**src/rtl/lsu.sv**
```systemverilog
// rtl/lsu.sv - load/store unit between execute and dbusif
// One op in flight: alignment check, single bus request, lane extraction, write-back or exception.
module lsu #(
  parameter int unsigned TIMEOUT = 255
) (
  input  logic        clk,
  input  logic        rstn,
  input  logic        ex_vld,
  input  logic        ex_we,
  input  logic [1:0]  ex_size,
  input  logic        ex_unsigned,
  input  logic [31:0] ex_addr,
  input  logic [31:0] ex_wdata,
  input  logic [4:0]  ex_rd,
  output logic        lsu_busy,
  output logic        wb_vld,
  output logic        wb_we,
  output logic [4:0]  wb_rd,
  output logic [31:0] wb_data,
  output logic        exc_vld,
  output logic [3:0]  exc_cause,
  output logic [31:0] exc_tval,
  output logic        acc_req,
  output logic        acc_w_rb,
  output logic [1:0]  acc_size,
  output logic [31:0] acc_addr,
  output logic [31:0] acc_wdata,
  input  logic        data_vld,
  input  logic [31:0] data,
  input  logic        data_has_fault
);

  typedef enum logic [1:0] {IDLE = 2'd0, WAIT = 2'd1, DONE = 2'd2} state_t;

  state_t      state;
  logic        op_unsigned;
  logic [4:0]  op_rd;
  logic [31:0] cnt;

  logic        misaligned;
  logic [31:0] rep_wdata;
  logic [31:0] lane;
  logic [31:0] ld_val;
  logic [31:0] cnt_next;
  logic        timed_out;

  always_comb begin
    misaligned = 1'b0;
    rep_wdata  = ex_wdata;
    ld_val     = 32'd0;
    case (ex_size)
      2'd1:    misaligned = ex_addr[0];
      2'd2:    misaligned = |ex_addr[1:0];
      2'd3:    misaligned = 1'b1;
      default: misaligned = 1'b0;
    endcase
    case (ex_size)
      2'd0:    rep_wdata = {4{ex_wdata[7:0]}};
      2'd1:    rep_wdata = {2{ex_wdata[15:0]}};
      default: rep_wdata = ex_wdata;
    endcase
    // acc_addr/acc_size double as the latched op address and size
    lane = data >> {acc_addr[1:0], 3'b000};
    case (acc_size)
      2'd0:    ld_val = {{24{lane[7] & ~op_unsigned}}, lane[7:0]};
      2'd1:    ld_val = {{16{lane[15] & ~op_unsigned}}, lane[15:0]};
      default: ld_val = lane;
    endcase
    cnt_next  = (&cnt) ? cnt : cnt + 32'd1;
    timed_out = (TIMEOUT != 0) && (cnt_next >= TIMEOUT);
  end

  assign lsu_busy = ((state == IDLE) && ex_vld) || (state == WAIT);

  always_ff @(posedge clk) begin
    if (!rstn) begin
      state       <= IDLE;
      op_unsigned <= 1'b0;
      op_rd       <= 5'd0;
      cnt         <= 32'd0;
      wb_vld      <= 1'b0;
      wb_we       <= 1'b0;
      wb_rd       <= 5'd0;
      wb_data     <= 32'd0;
      exc_vld     <= 1'b0;
      exc_cause   <= 4'd0;
      exc_tval    <= 32'd0;
      acc_req     <= 1'b0;
      acc_w_rb    <= 1'b0;
      acc_size    <= 2'd0;
      acc_addr    <= 32'd0;
      acc_wdata   <= 32'd0;
    end else begin
      acc_req   <= 1'b0;
      wb_vld    <= 1'b0;
      wb_we     <= 1'b0;
      wb_rd     <= 5'd0;
      wb_data   <= 32'd0;
      exc_vld   <= 1'b0;
      exc_cause <= 4'd0;
      exc_tval  <= 32'd0;
      case (state)
        IDLE: begin
          if (ex_vld) begin
            op_unsigned <= ex_unsigned;
            op_rd       <= ex_rd;
            acc_w_rb    <= ex_we;
            acc_size    <= ex_size;
            acc_addr    <= ex_addr;
            acc_wdata   <= rep_wdata;
            if (misaligned) begin
              state     <= DONE;
              exc_vld   <= 1'b1;
              exc_cause <= ex_we ? 4'd6 : 4'd4;
              exc_tval  <= ex_addr;
            end else begin
              state   <= WAIT;
              acc_req <= 1'b1;
              cnt     <= 32'd0;
            end
          end
        end
        WAIT: begin
          // a response in the timeout cycle still completes the op
          if (data_vld) begin
            state <= DONE;
            if (data_has_fault) begin
              exc_vld   <= 1'b1;
              exc_cause <= acc_w_rb ? 4'd7 : 4'd5;
              exc_tval  <= acc_addr;
            end else begin
              wb_vld  <= 1'b1;
              wb_we   <= ~acc_w_rb && (op_rd != 5'd0);
              wb_rd   <= op_rd;
              wb_data <= acc_w_rb ? 32'd0 : ld_val;
            end
          end else if (timed_out) begin
            state     <= DONE;
            exc_vld   <= 1'b1;
            exc_cause <= acc_w_rb ? 4'd7 : 4'd5;
            exc_tval  <= acc_addr;
          end else begin
            cnt <= cnt_next;
          end
        end
        DONE:    state <= IDLE;
        default: state <= IDLE;
      endcase
    end
  end

endmodule

```
**config.mk**
```make
export PLATFORM = asap7
export DESIGN_NAME = lsu
export DESIGN_NICKNAME = d
export VERILOG_FILES = /design/src/rtl/lsu.sv
export SDC_FILE = /design/constraint.sdc
export NUM_CORES = 1
export LEC_CHECK = 0
export ABC_AREA = 1
export BUFFER_PORTS_ARGS = -buffer_cell BUFx2_ASAP7_75t_R
export CELL_PAD_IN_SITES_DETAIL_PLACEMENT = 1
export CELL_PAD_IN_SITES_GLOBAL_PLACEMENT = 1
export CORE_ASPECT_RATIO = 0.75
export CORE_MARGIN = 1.2
export CORE_UTILIZATION = 44
export CORNER = TC
export CTS_CLUSTER_DIAMETER = 50
export DETAILED_ROUTE_END_ITERATION = 8
export PLACE_DENSITY = 0.83
export SYNTH_ARGS = -nofsm -noshare
export SYNTH_HDL_FRONTEND = slang
export SYNTH_SLANG_ARGS = --single-unit
```
**constraint.sdc**
```tcl
# times in ps, capacitances in fF
create_clock -name clk -period 680 [get_ports clk]
set_input_delay 170 -clock clk [delete_from_list [all_inputs] [get_ports clk]]
set_output_delay 170 -clock clk [all_outputs]
set_load 1 [all_outputs]
```
==> impl_metrics.ini, run 1 <==
[run_status]
status = complete, no violations

[worst_setup_path]
r2r-start = cnt[0]
r2r_slack_ps = 99
endpoint_kind = flip-flop
r2r_end = state[0]
worstSetupPathType = flip-flop to flip-flop
crit_arrival_ps = 655
worstPathCellList = NOR2x2 -> NAND2x2 -> NOR2x2 -> NAND2x2 -> NOR2x2 -> BUFx6f -> AOI21x1 -> NOR2x1 -> NAND2x1 -> INVx1 -> NOR2x1 -> NAND2x1 -> OAI21x1 -> NAND2x2 -> NOR2x1
cp_max_fo = 25
worst-r2r-cell-count = 15
cpLargestDelayFamily = simple AND/OR/NAND/NOR gates
path_buf_inv = 2
cp-start-kind = flip-flop
cp_data_required_time_ps = 753
critPathSlowestCell = DFFHQNx1
critPathMaxStageDelay_ps = 82

[worst_hold_path]
hold_path.class = flip-flop to flip-flop
whs_path_depth = 1
whs_endpoint = exc_tval[26]
hold_path_startpoint = acc_addr[26]

[layout]
syn2layout_area_growth_pct = 15.16
layout-drive-gt1-share_pct = 31.37
n_antenna_cell = 0
fin_nets = 1554

[drt]
drt_wl_total_mm = 3.795
wire_per_inst_um = 2.416
dr.pass1.iters = 4
ant_nets = 0
vias_per_cell = 7.059
vias = 11090
drt_iter0_drc = 277
drc_errors = 0

[synth]
synth_xor_xnor_area_share_pct = 1.425
synthCells = 1234
synth-compound-area-share_pct = 26.24
avgSynthCellArea_um2 = 0.1186
synth-main-ff-cell = DFFHQNx1
ys_top_cells_by_area = DFFHQNx1 36%, AOI21x1 8.5%, NAND2x1 7.4%
seq_area_frac_synth_pct = 36.26
synth_seq_cells = 182
yosys.cell_types.count = 30
synth_common_cells = 233 x INVx1, 182 x DFFHQNx1, 124 x NAND2x1, 107 x AOI21x1, 93 x NOR2x1
yosys.area.top_type = DFFHQNx1
async_flop_share_pct = 0
synthAdderAreaFrac_pct = 0
yosysWarnings = 1
synth_most_common_cell = INVx1
synth_top_area_share_pct = 36.26
syn_area_um2 = 146.4
yosys.area_share.simple_pct = 24.73
synth_comb_area_leader = compound AO/OA/AOI/OAI gates
syn-num-nets = 1344

[sta]
min_period_over_period_pct = 85.50
tightest_slew_ps = 283.8
min_period_ps = 581.4
max_freq_mhz = 1720
max_slew_margin_pct = 11.33
setup_viol = 0
holdWs_ps = 51.41
final_hold_viol_count = 0
slew_violations = 0
fin_setup_tns_ps = 0
rsz0062_at_grt = false
finClkSkew_ps = 10.53

[floorplan]
die-area_um2 = 426.8
die_h_um = 18.19
fp.coreArea_um2 = 323.3
std_cell_rows = 57
io_pins = 255
die-width_um = 23.46
initial_core_util_pct = 45.27

[power]
seqPwrFrac_pct = 45.9
switchingPower_uw = 211.6
p_int_uw = 549.2
ir_drop_mv = 1.921
cellLeakagePower_nw = 151.4
powerDensity_mw_per_mm2 = 4515
clockPowerShare_pct = 36.1
power_frac_comb_pct = 18.0
sw_frac_of_total_pct = 27.80

[cts]
root_buffer = BUFx4
cts_tree = built
clock_sinks = 182
path_clk_slew_ps = 17
max-clock-path-buffers = 2
ctsResizeCount = 0
post_cts.repair.setup_buffers = 0
ctsHoldBuffers = 0
clock_latency_ps = 92
cts.htree.levels = 4
cts_made_buffers = 17

[grt]
grt_start_max_net_pins = 46
grt_first_pass_wirelength_mm = 5.751
grt_overflow = 0
grt_pass1_vias = 10430
groute.usage.overall_pct = 10.66

[place]
place.detailed.hpwl_mm = 2.965
gp_congestion = 0.5729
port_buffers = 253

[flow_run]
max_cap_violations = 0
## through the flow
step                      setup WS, ps  cells  total power [mW]  area [um^2]  utilization [%]
final                            98.61   1571            0.7609        168.5            52.14
after global routing             71.00   1571            0.7796        168.5            52.14
after CTS                        99.93   1571            0.7638        168.5            52.14
after detailed placement         107.8   1539            0.4981        163.1            50.44
after global placement           116.8   1539            0.4968        163.1            50.44
after floorplan                  240.2   1234            0.4608        146.4                -
## cell families after synthesis
family	after synthesis
buf+inv	309
xor+xnor	13
compound gates	343
flops	182
other cells	1
simple gates	386
## cell type report
cell class	instances	area [um^2]
tie cells	1	0.04374
clock buffers	24	4.811
repair buffers	265	19.61
well taps	114	3.324
multi-input cells	742	76.68
flip-flops and latches	182	53.07
clock inverters	8	0.6707
inverters	235	10.34
fillers	2362	154.7
## power by group through the flow
stage          Combinational (mW)  Clock, mW  Sequential, mW
2_1_floorplan               0.103          0           0.358
3_3_place_gp                0.136          0           0.360
3_5_place_dp                0.137          0           0.361
4_1_cts                     0.138      0.276           0.350
5_1_grt                     0.144      0.286           0.350
6_report                    0.137      0.275           0.350
## how the worst max path moves through the flow
| stage | from | end | slack, ps | depth (start not counted) |
|---|---|---|---|---|
| 2_1_floorplan | cnt[1] | state[0] | 240 | 17 |
| 3_3_place_gp | cnt[0] | state[0] | 117 | 15 |
| 3_5_place_dp | cnt[0] | cnt[11] | 108 | 15 |
| 4_1_cts | cnt[0] | cnt[13] | 100 | 15 |
| 5_1_grt | cnt[0] | state[0] | 71 | 15 |
| 6_report | cnt[0] | state[0] | 99 | 15 |
## registers in the layout (all words and copies together), names as in the netlist
name         flops
acc_req          1
exc_cause        3
exc_tval        32
acc_size         2
op_rd            5
op_unsigned      1
wb_rd            5
wb_data         32
wb_vld           1
cnt             32
acc_addr        32
state            2
wb_we            1
acc_wdata       32
acc_w_rb         1
## layer usage
metal	up-vias	part of all wire, %	global-route usage, %	routed length, um
M5	0	4.2	2.957	159
M6	0	0	0	0
M2	5970	41	25.34	1548
M3	637	43	18.93	1621
M1	4323	-	-	-
M7	-	0	0	0
M4	160	12	5.240	466
## layout by cell type (no fill, tap or decap), types with 3 or more instances in the layout
cell type  count
BUFx2        254
INVx3          5
OAI21x1       63
AO21x1        66
BUFx10        20
INVx1        231
AND3x1        38
OR3x1         45
INVx2          4
NOR3x1        10
OA21x2        84
AO221x1        5
DFFHQNx1     182
NOR2x2         4
NAND2x1      124
NAND2x2        4
INVx5          3
NAND3x1       16
AND2x2        48
AOI21x1      107
NOR2x1        93
AOI221x1      14
BUFx3         10
XOR2x2        13
No activity file was read; power rests on OpenSTA's default activity.
==> run 2, diff against run 1 <==
--- a/config.mk
+++ b/config.mk
@@ -15,6 +15,8 @@
 export CORNER = TC
 export CTS_CLUSTER_DIAMETER = 50
 export DETAILED_ROUTE_END_ITERATION = 8
+export HOLD_SLACK_MARGIN = 12.0
+export MAX_ROUTING_LAYER = M5
 export PLACE_DENSITY = 0.83
 export SYNTH_ARGS = -nofsm -noshare
 export SYNTH_HDL_FRONTEND = slang
==> run 2 against run 1 <==
Compared with the run above:
- maximum frequency shrank 0.98%
- clock power grew 5%
- clock skew shrank 2.5 ps
- total power grew 1.8%
- design area grew 0.21%
- largest cell class unchanged
- highest routed layer unchanged
==> impl_metrics.ini, run 2 (same netlist as run 1, synthesis figures left out) <==
[grt]
grt_pass1_vias = 10440
grt_overflow = 0
use_m2_pct = 25.81
grtUsagem4_pct = 4.810
groute.usage.overall_pct = 13.80
grt.busiest_layer = M2
grt_first_pass_wirelength_mm = 5.752
grt_start_max_net_pins = 46
gr-usage-m3_pct = 18.67

[sta]
slew_violations = 0
min_period_over_period_pct = 86.34
max_freq_mhz = 1703
fin_setup_tns_ps = 0
min_period_ps = 587.1
final_hold_viol_count = 0
finClkSkew_ps = 8.034
max_slew_margin_pct = 15.06
setup_ws_ps = 92.87
rsz0062_at_grt = false
setup_viol = 0
tightest_slew_ps = 271.8

[layout]
layout_commonest_cell = BUFx2
final_cell_mix = 254 x BUFx2, 231 x INVx1, 182 x DFFHQNx1, 124 x NAND2x1, 107 x AOI21x1
fin_area_um2 = 168.9
fin_nets = 1554
n_antenna_cell = 0
syn2layout_area_growth_pct = 15.40
layout-drive-gt1-share_pct = 31.37

[cts]
path_clk_slew_ps = 18
clock_sinks = 182
cts_tree = built
post_cts.repair.setup_buffers = 0
max-clock-path-buffers = 2
clock_latency_ps = 89
root_buffer = BUFx4
cts.htree.levels = 4
cts_made_buffers = 17
ctsHoldBuffers = 0
ctsResizeCount = 0

[floorplan]
die-width_um = 23.46
die_h_um = 18.19
fp.coreArea_um2 = 323.3
io_pins = 255
die-area_um2 = 426.8
std_cell_rows = 57
initial_core_util_pct = 45.27

[power]
ir_drop_mv = 2.074
powerDensity_mw_per_mm2 = 4586
cellLeakagePower_nw = 152.0

[place]
place.detailed.hpwl_mm = 2.985
dpl_worst_slack_ps = 107.2
gp_congestion = 0.6485
dpl-instance-area_um2 = 163.1
port_buffers = 253

[drt]
vias = 11040
wire_per_inst_um = 2.407
drc_errors = 0
vias_per_cell = 7.026
ant_nets = 0
drt_wl_total_mm = 3.781
dr.pass1.iters = 4
drt_iter0_drc = 252

[run_status]
status = complete, no violations

[worst_setup_path]
worstSetupPathType = flip-flop to flip-flop
r2r_slack_ps = 93
worstPathCellList = NOR2x2 -> NAND2x2 -> NOR2x2 -> NAND2x2 -> NOR2x2 -> BUFx6f -> AOI21x1 -> NOR2x1 -> NAND2x1 -> INVx1 -> NOR2x1 -> NAND2x1 -> OAI21x1 -> NAND2x2 -> AND3x1
critPathSlowestCell = DFFHQNx1
cp_max_fo = 25
cp-start-kind = flip-flop
crit_arrival_ps = 667
cp_data_required_time_ps = 760
endpoint_kind = flip-flop
critPathMaxStageDelay_ps = 83

[flow_run]
max_cap_violations = 0

[worst_hold_path]
hold_path.class = flip-flop to flip-flop
## run 2: per-stage QoR
step	hold WS, ps	util (%)	cells	power, mW
floorplan	53.20	-	1234	0.4608
global placement	54.52	50.44	1539	0.4967
detailed placement	55.29	50.44	1539	0.4979
CTS	49.83	52.24	1571	0.7773
global route	51.95	52.24	1571	0.7933
finish	49.99	52.24	1571	0.7745
## run 2: critical path, delay by kind of cell, from the launching register on
kind,cells,cell delay (ps)
compound gates,2,83
simple gates,11,337
buf+inv,2,55
flops,1,83
## run 2: path summary, 6_finish.rpt
kind,to,depth (start not counted),start
max,cnt[11],15,cnt[0]
min,exc_tval[10],1,acc_addr[10]
max reg2reg,cnt[11],15,cnt[0]
min reg2reg,exc_tval[10],1,acc_addr[10]
## run 2: layer usage
metal  up-vias  wire [um]
M7           -          0
M3         623       1590
M2        5932       1589
M4         160        436
M5           0        165
M6           0          0
M1        4323          -
## run 2: power breakdown
group	total, mW	leakage, nW	internal, mW	switching, mW
Clock	0.288	8.56	0.165	0.123
Sequential	0.349	40.4	0.339	0.0107
Combinational	0.137	103	0.0589	0.0780
## run 2: cell type report
| cell class | instances | area [um^2] |
|---|---|---|
| multi-input cells | 742 | 76.68 |
| fillers | 2386 | 154.4 |
| tie cells | 1 | 0.04374 |
| flip-flops and latches | 182 | 53.07 |
| inverters | 235 | 10.34 |
| well taps | 114 | 3.324 |
| clock inverters | 7 | 0.5832 |
| repair buffers | 265 | 19.61 |
| clock buffers | 25 | 5.249 |
==> run 3, diff against run 2 <==
--- a/config.mk
+++ b/config.mk
@@ -18,6 +18,7 @@
 export HOLD_SLACK_MARGIN = 12.0
 export MAX_ROUTING_LAYER = M5
 export PLACE_DENSITY = 0.83
+export REMOVE_ABC_BUFFERS = 1
 export SYNTH_ARGS = -nofsm -noshare
 export SYNTH_HDL_FRONTEND = slang
 export SYNTH_SLANG_ARGS = --single-unit
==> run 3 against run 2 <==
Compared with the run above:
- count of clock-buffer cells in the layout down 1
- utilization up 0.64 points
- critical path depth down 2
- via count up 0.89%
- register-to-register slack better by 5 ps
- total power up 4.6%
- worst setup slack better by 4.9 ps
- first-iteration DRC count down 34%
- highest routed layer unchanged
==> impl_metrics.ini, run 3 (same netlist as run 1, synthesis figures left out) <==
[run_status]
status = complete, no violations

[worst_hold_path]
hold_path.class = flip-flop to flip-flop

[worst_setup_path]
crit_arrival_ps = 655
endpoint_kind = flip-flop
cp_max_fo = 25
critPathMaxStageDelay_ps = 80
cp-start-kind = flip-flop
cp_data_required_time_ps = 753
critPathSlowestCell = DFFHQNx1
worstPathCellList = NOR2x2 -> NAND2x2 -> NOR2x2 -> NAND2x2 -> NOR2x2 -> BUFx3 -> NOR2x1 -> NAND2x1 -> NOR3x1 -> NAND2x1 -> OAI21x1 -> NAND2x2 -> AND3x1
worstSetupPathType = flip-flop to flip-flop

[layout]
layout_commonest_cell = BUFx2
n_antenna_cell = 0
fin_area_um2 = 171.0
syn2layout_area_growth_pct = 16.83
layout-drive-gt1-share_pct = 31.51
final_cell_mix = 253 x BUFx2, 231 x INVx1, 182 x DFFHQNx1, 124 x NAND2x1, 107 x AOI21x1
fin_nets = 1557
utilization_pct = 52.89

[sta]
max_slew_margin_pct = 33.54
final_hold_viol_count = 0
min_period_over_period_pct = 85.62
setup_ws_ps = 97.75
finClkSkew_ps = 11.46
tightest_slew_ps = 212.7
max_freq_mhz = 1717
min_period_ps = 582.2
rsz0062_at_grt = false
setup_viol = 0
slew_violations = 0

[power]
cellLeakagePower_nw = 153.8
powerDensity_mw_per_mm2 = 4737
ir_drop_mv = 1.870
totalPowerFinal_uw = 810.0

[grt]
grt_first_pass_wirelength_mm = 5.801
grt_start_max_net_pins = 54
groute.usage.overall_pct = 14.04
grt_pass1_vias = 10740
grt_overflow = 0

[cts]
max-clock-path-buffers = 2
root_buffer = BUFx4
ctsHoldBuffers = 0
cts_made_buffers = 17
cts_tree = built
cts.htree.levels = 4
clock_sinks = 182
post_cts.repair.setup_buffers = 0
ctsResizeCount = 0
path_clk_slew_ps = 19
clock_latency_ps = 94

[drt]
drt_iter0_drc = 167
wl_m4_um = 515
drt_wl_total_mm = 3.822
drc_errors = 0
vias_per_cell = 7.075
ant_nets = 0
wl_m2_mm = 1.546
vias = 11140
wl_m3_mm = 1.612
wire_per_inst_um = 2.428
dr.pass1.iters = 4

[floorplan]
die_h_um = 18.19
initial_core_util_pct = 45.27
die-width_um = 23.46
fp.coreArea_um2 = 323.3
io_pins = 255
std_cell_rows = 57
die-area_um2 = 426.8

[place]
place.detailed.hpwl_mm = 2.929
dpl_worst_slack_ps = 107.6
port_buffers = 253
gp_congestion = 0.6273
dpl-instance-area_um2 = 163.3

[flow_run]
max_cap_violations = 0
[run 3: worst max-delay path: cells and delay by family, from the launching register on]
kind / cells / cell delay, ps
buffers and inverters: 1 / 53
flip-flops: 1 / 80
AND/OR/NAND/NOR: 11 / 371
AO/OA/AOI/OAI: 1 / 46
[run 3: through the flow]
stage / hold slack, ps / std cells / setup TNS [ps]
global route: 51.94 / 1574 / 0
floorplan: 53.21 / 1160 / -2140
global placement: 54.46 / 1542 / 0
detailed placement: 55.14 / 1542 / 0
CTS: 51.54 / 1574 / 0
finish: 50.99 / 1574 / 0
[run 3: routing by layer]
layer  part of all wire (%)  GRT usage (%)
M2                       40          25.33
M3                       42          19.08
M7                        0              -
M6                        0              -
M5                      3.9          2.775
M4                       13          5.910
[run 3: area by class of cell]
| type | count | area (um^2) |
|---|---|---|
| fillers | 2372 | 152.3 |
| multi-input cells | 742 | 76.68 |
| well taps | 114 | 3.324 |
| repair buffers | 268 | 19.87 |
| inverters | 235 | 10.34 |
| flip-flops and latches | 182 | 53.07 |
| clock buffers | 24 | 5.730 |
| tie cells | 1 | 0.04374 |
| clock inverters | 8 | 1.925 |
[run 3: power by group]
group / switching (mW) / internal (mW)
Clock: 0.135 / 0.188
Sequential: 0.0110 / 0.338
Combinational: 0.0781 / 0.0595
Total: 0.224 / 0.586
[run 3: worst paths after layout]
kind / depth (start not counted) / slack (ps) / from / endpoint
worst max-delay path: 13 / 98 / cnt[0] / cnt[26]
worst min-delay path: 1 / 51 / acc_addr[22] / exc_tval[22]
worst max register to register: 13 / 98 / cnt[0] / cnt[26]
worst min register to register: 1 / 51 / acc_addr[22] / exc_tval[22]
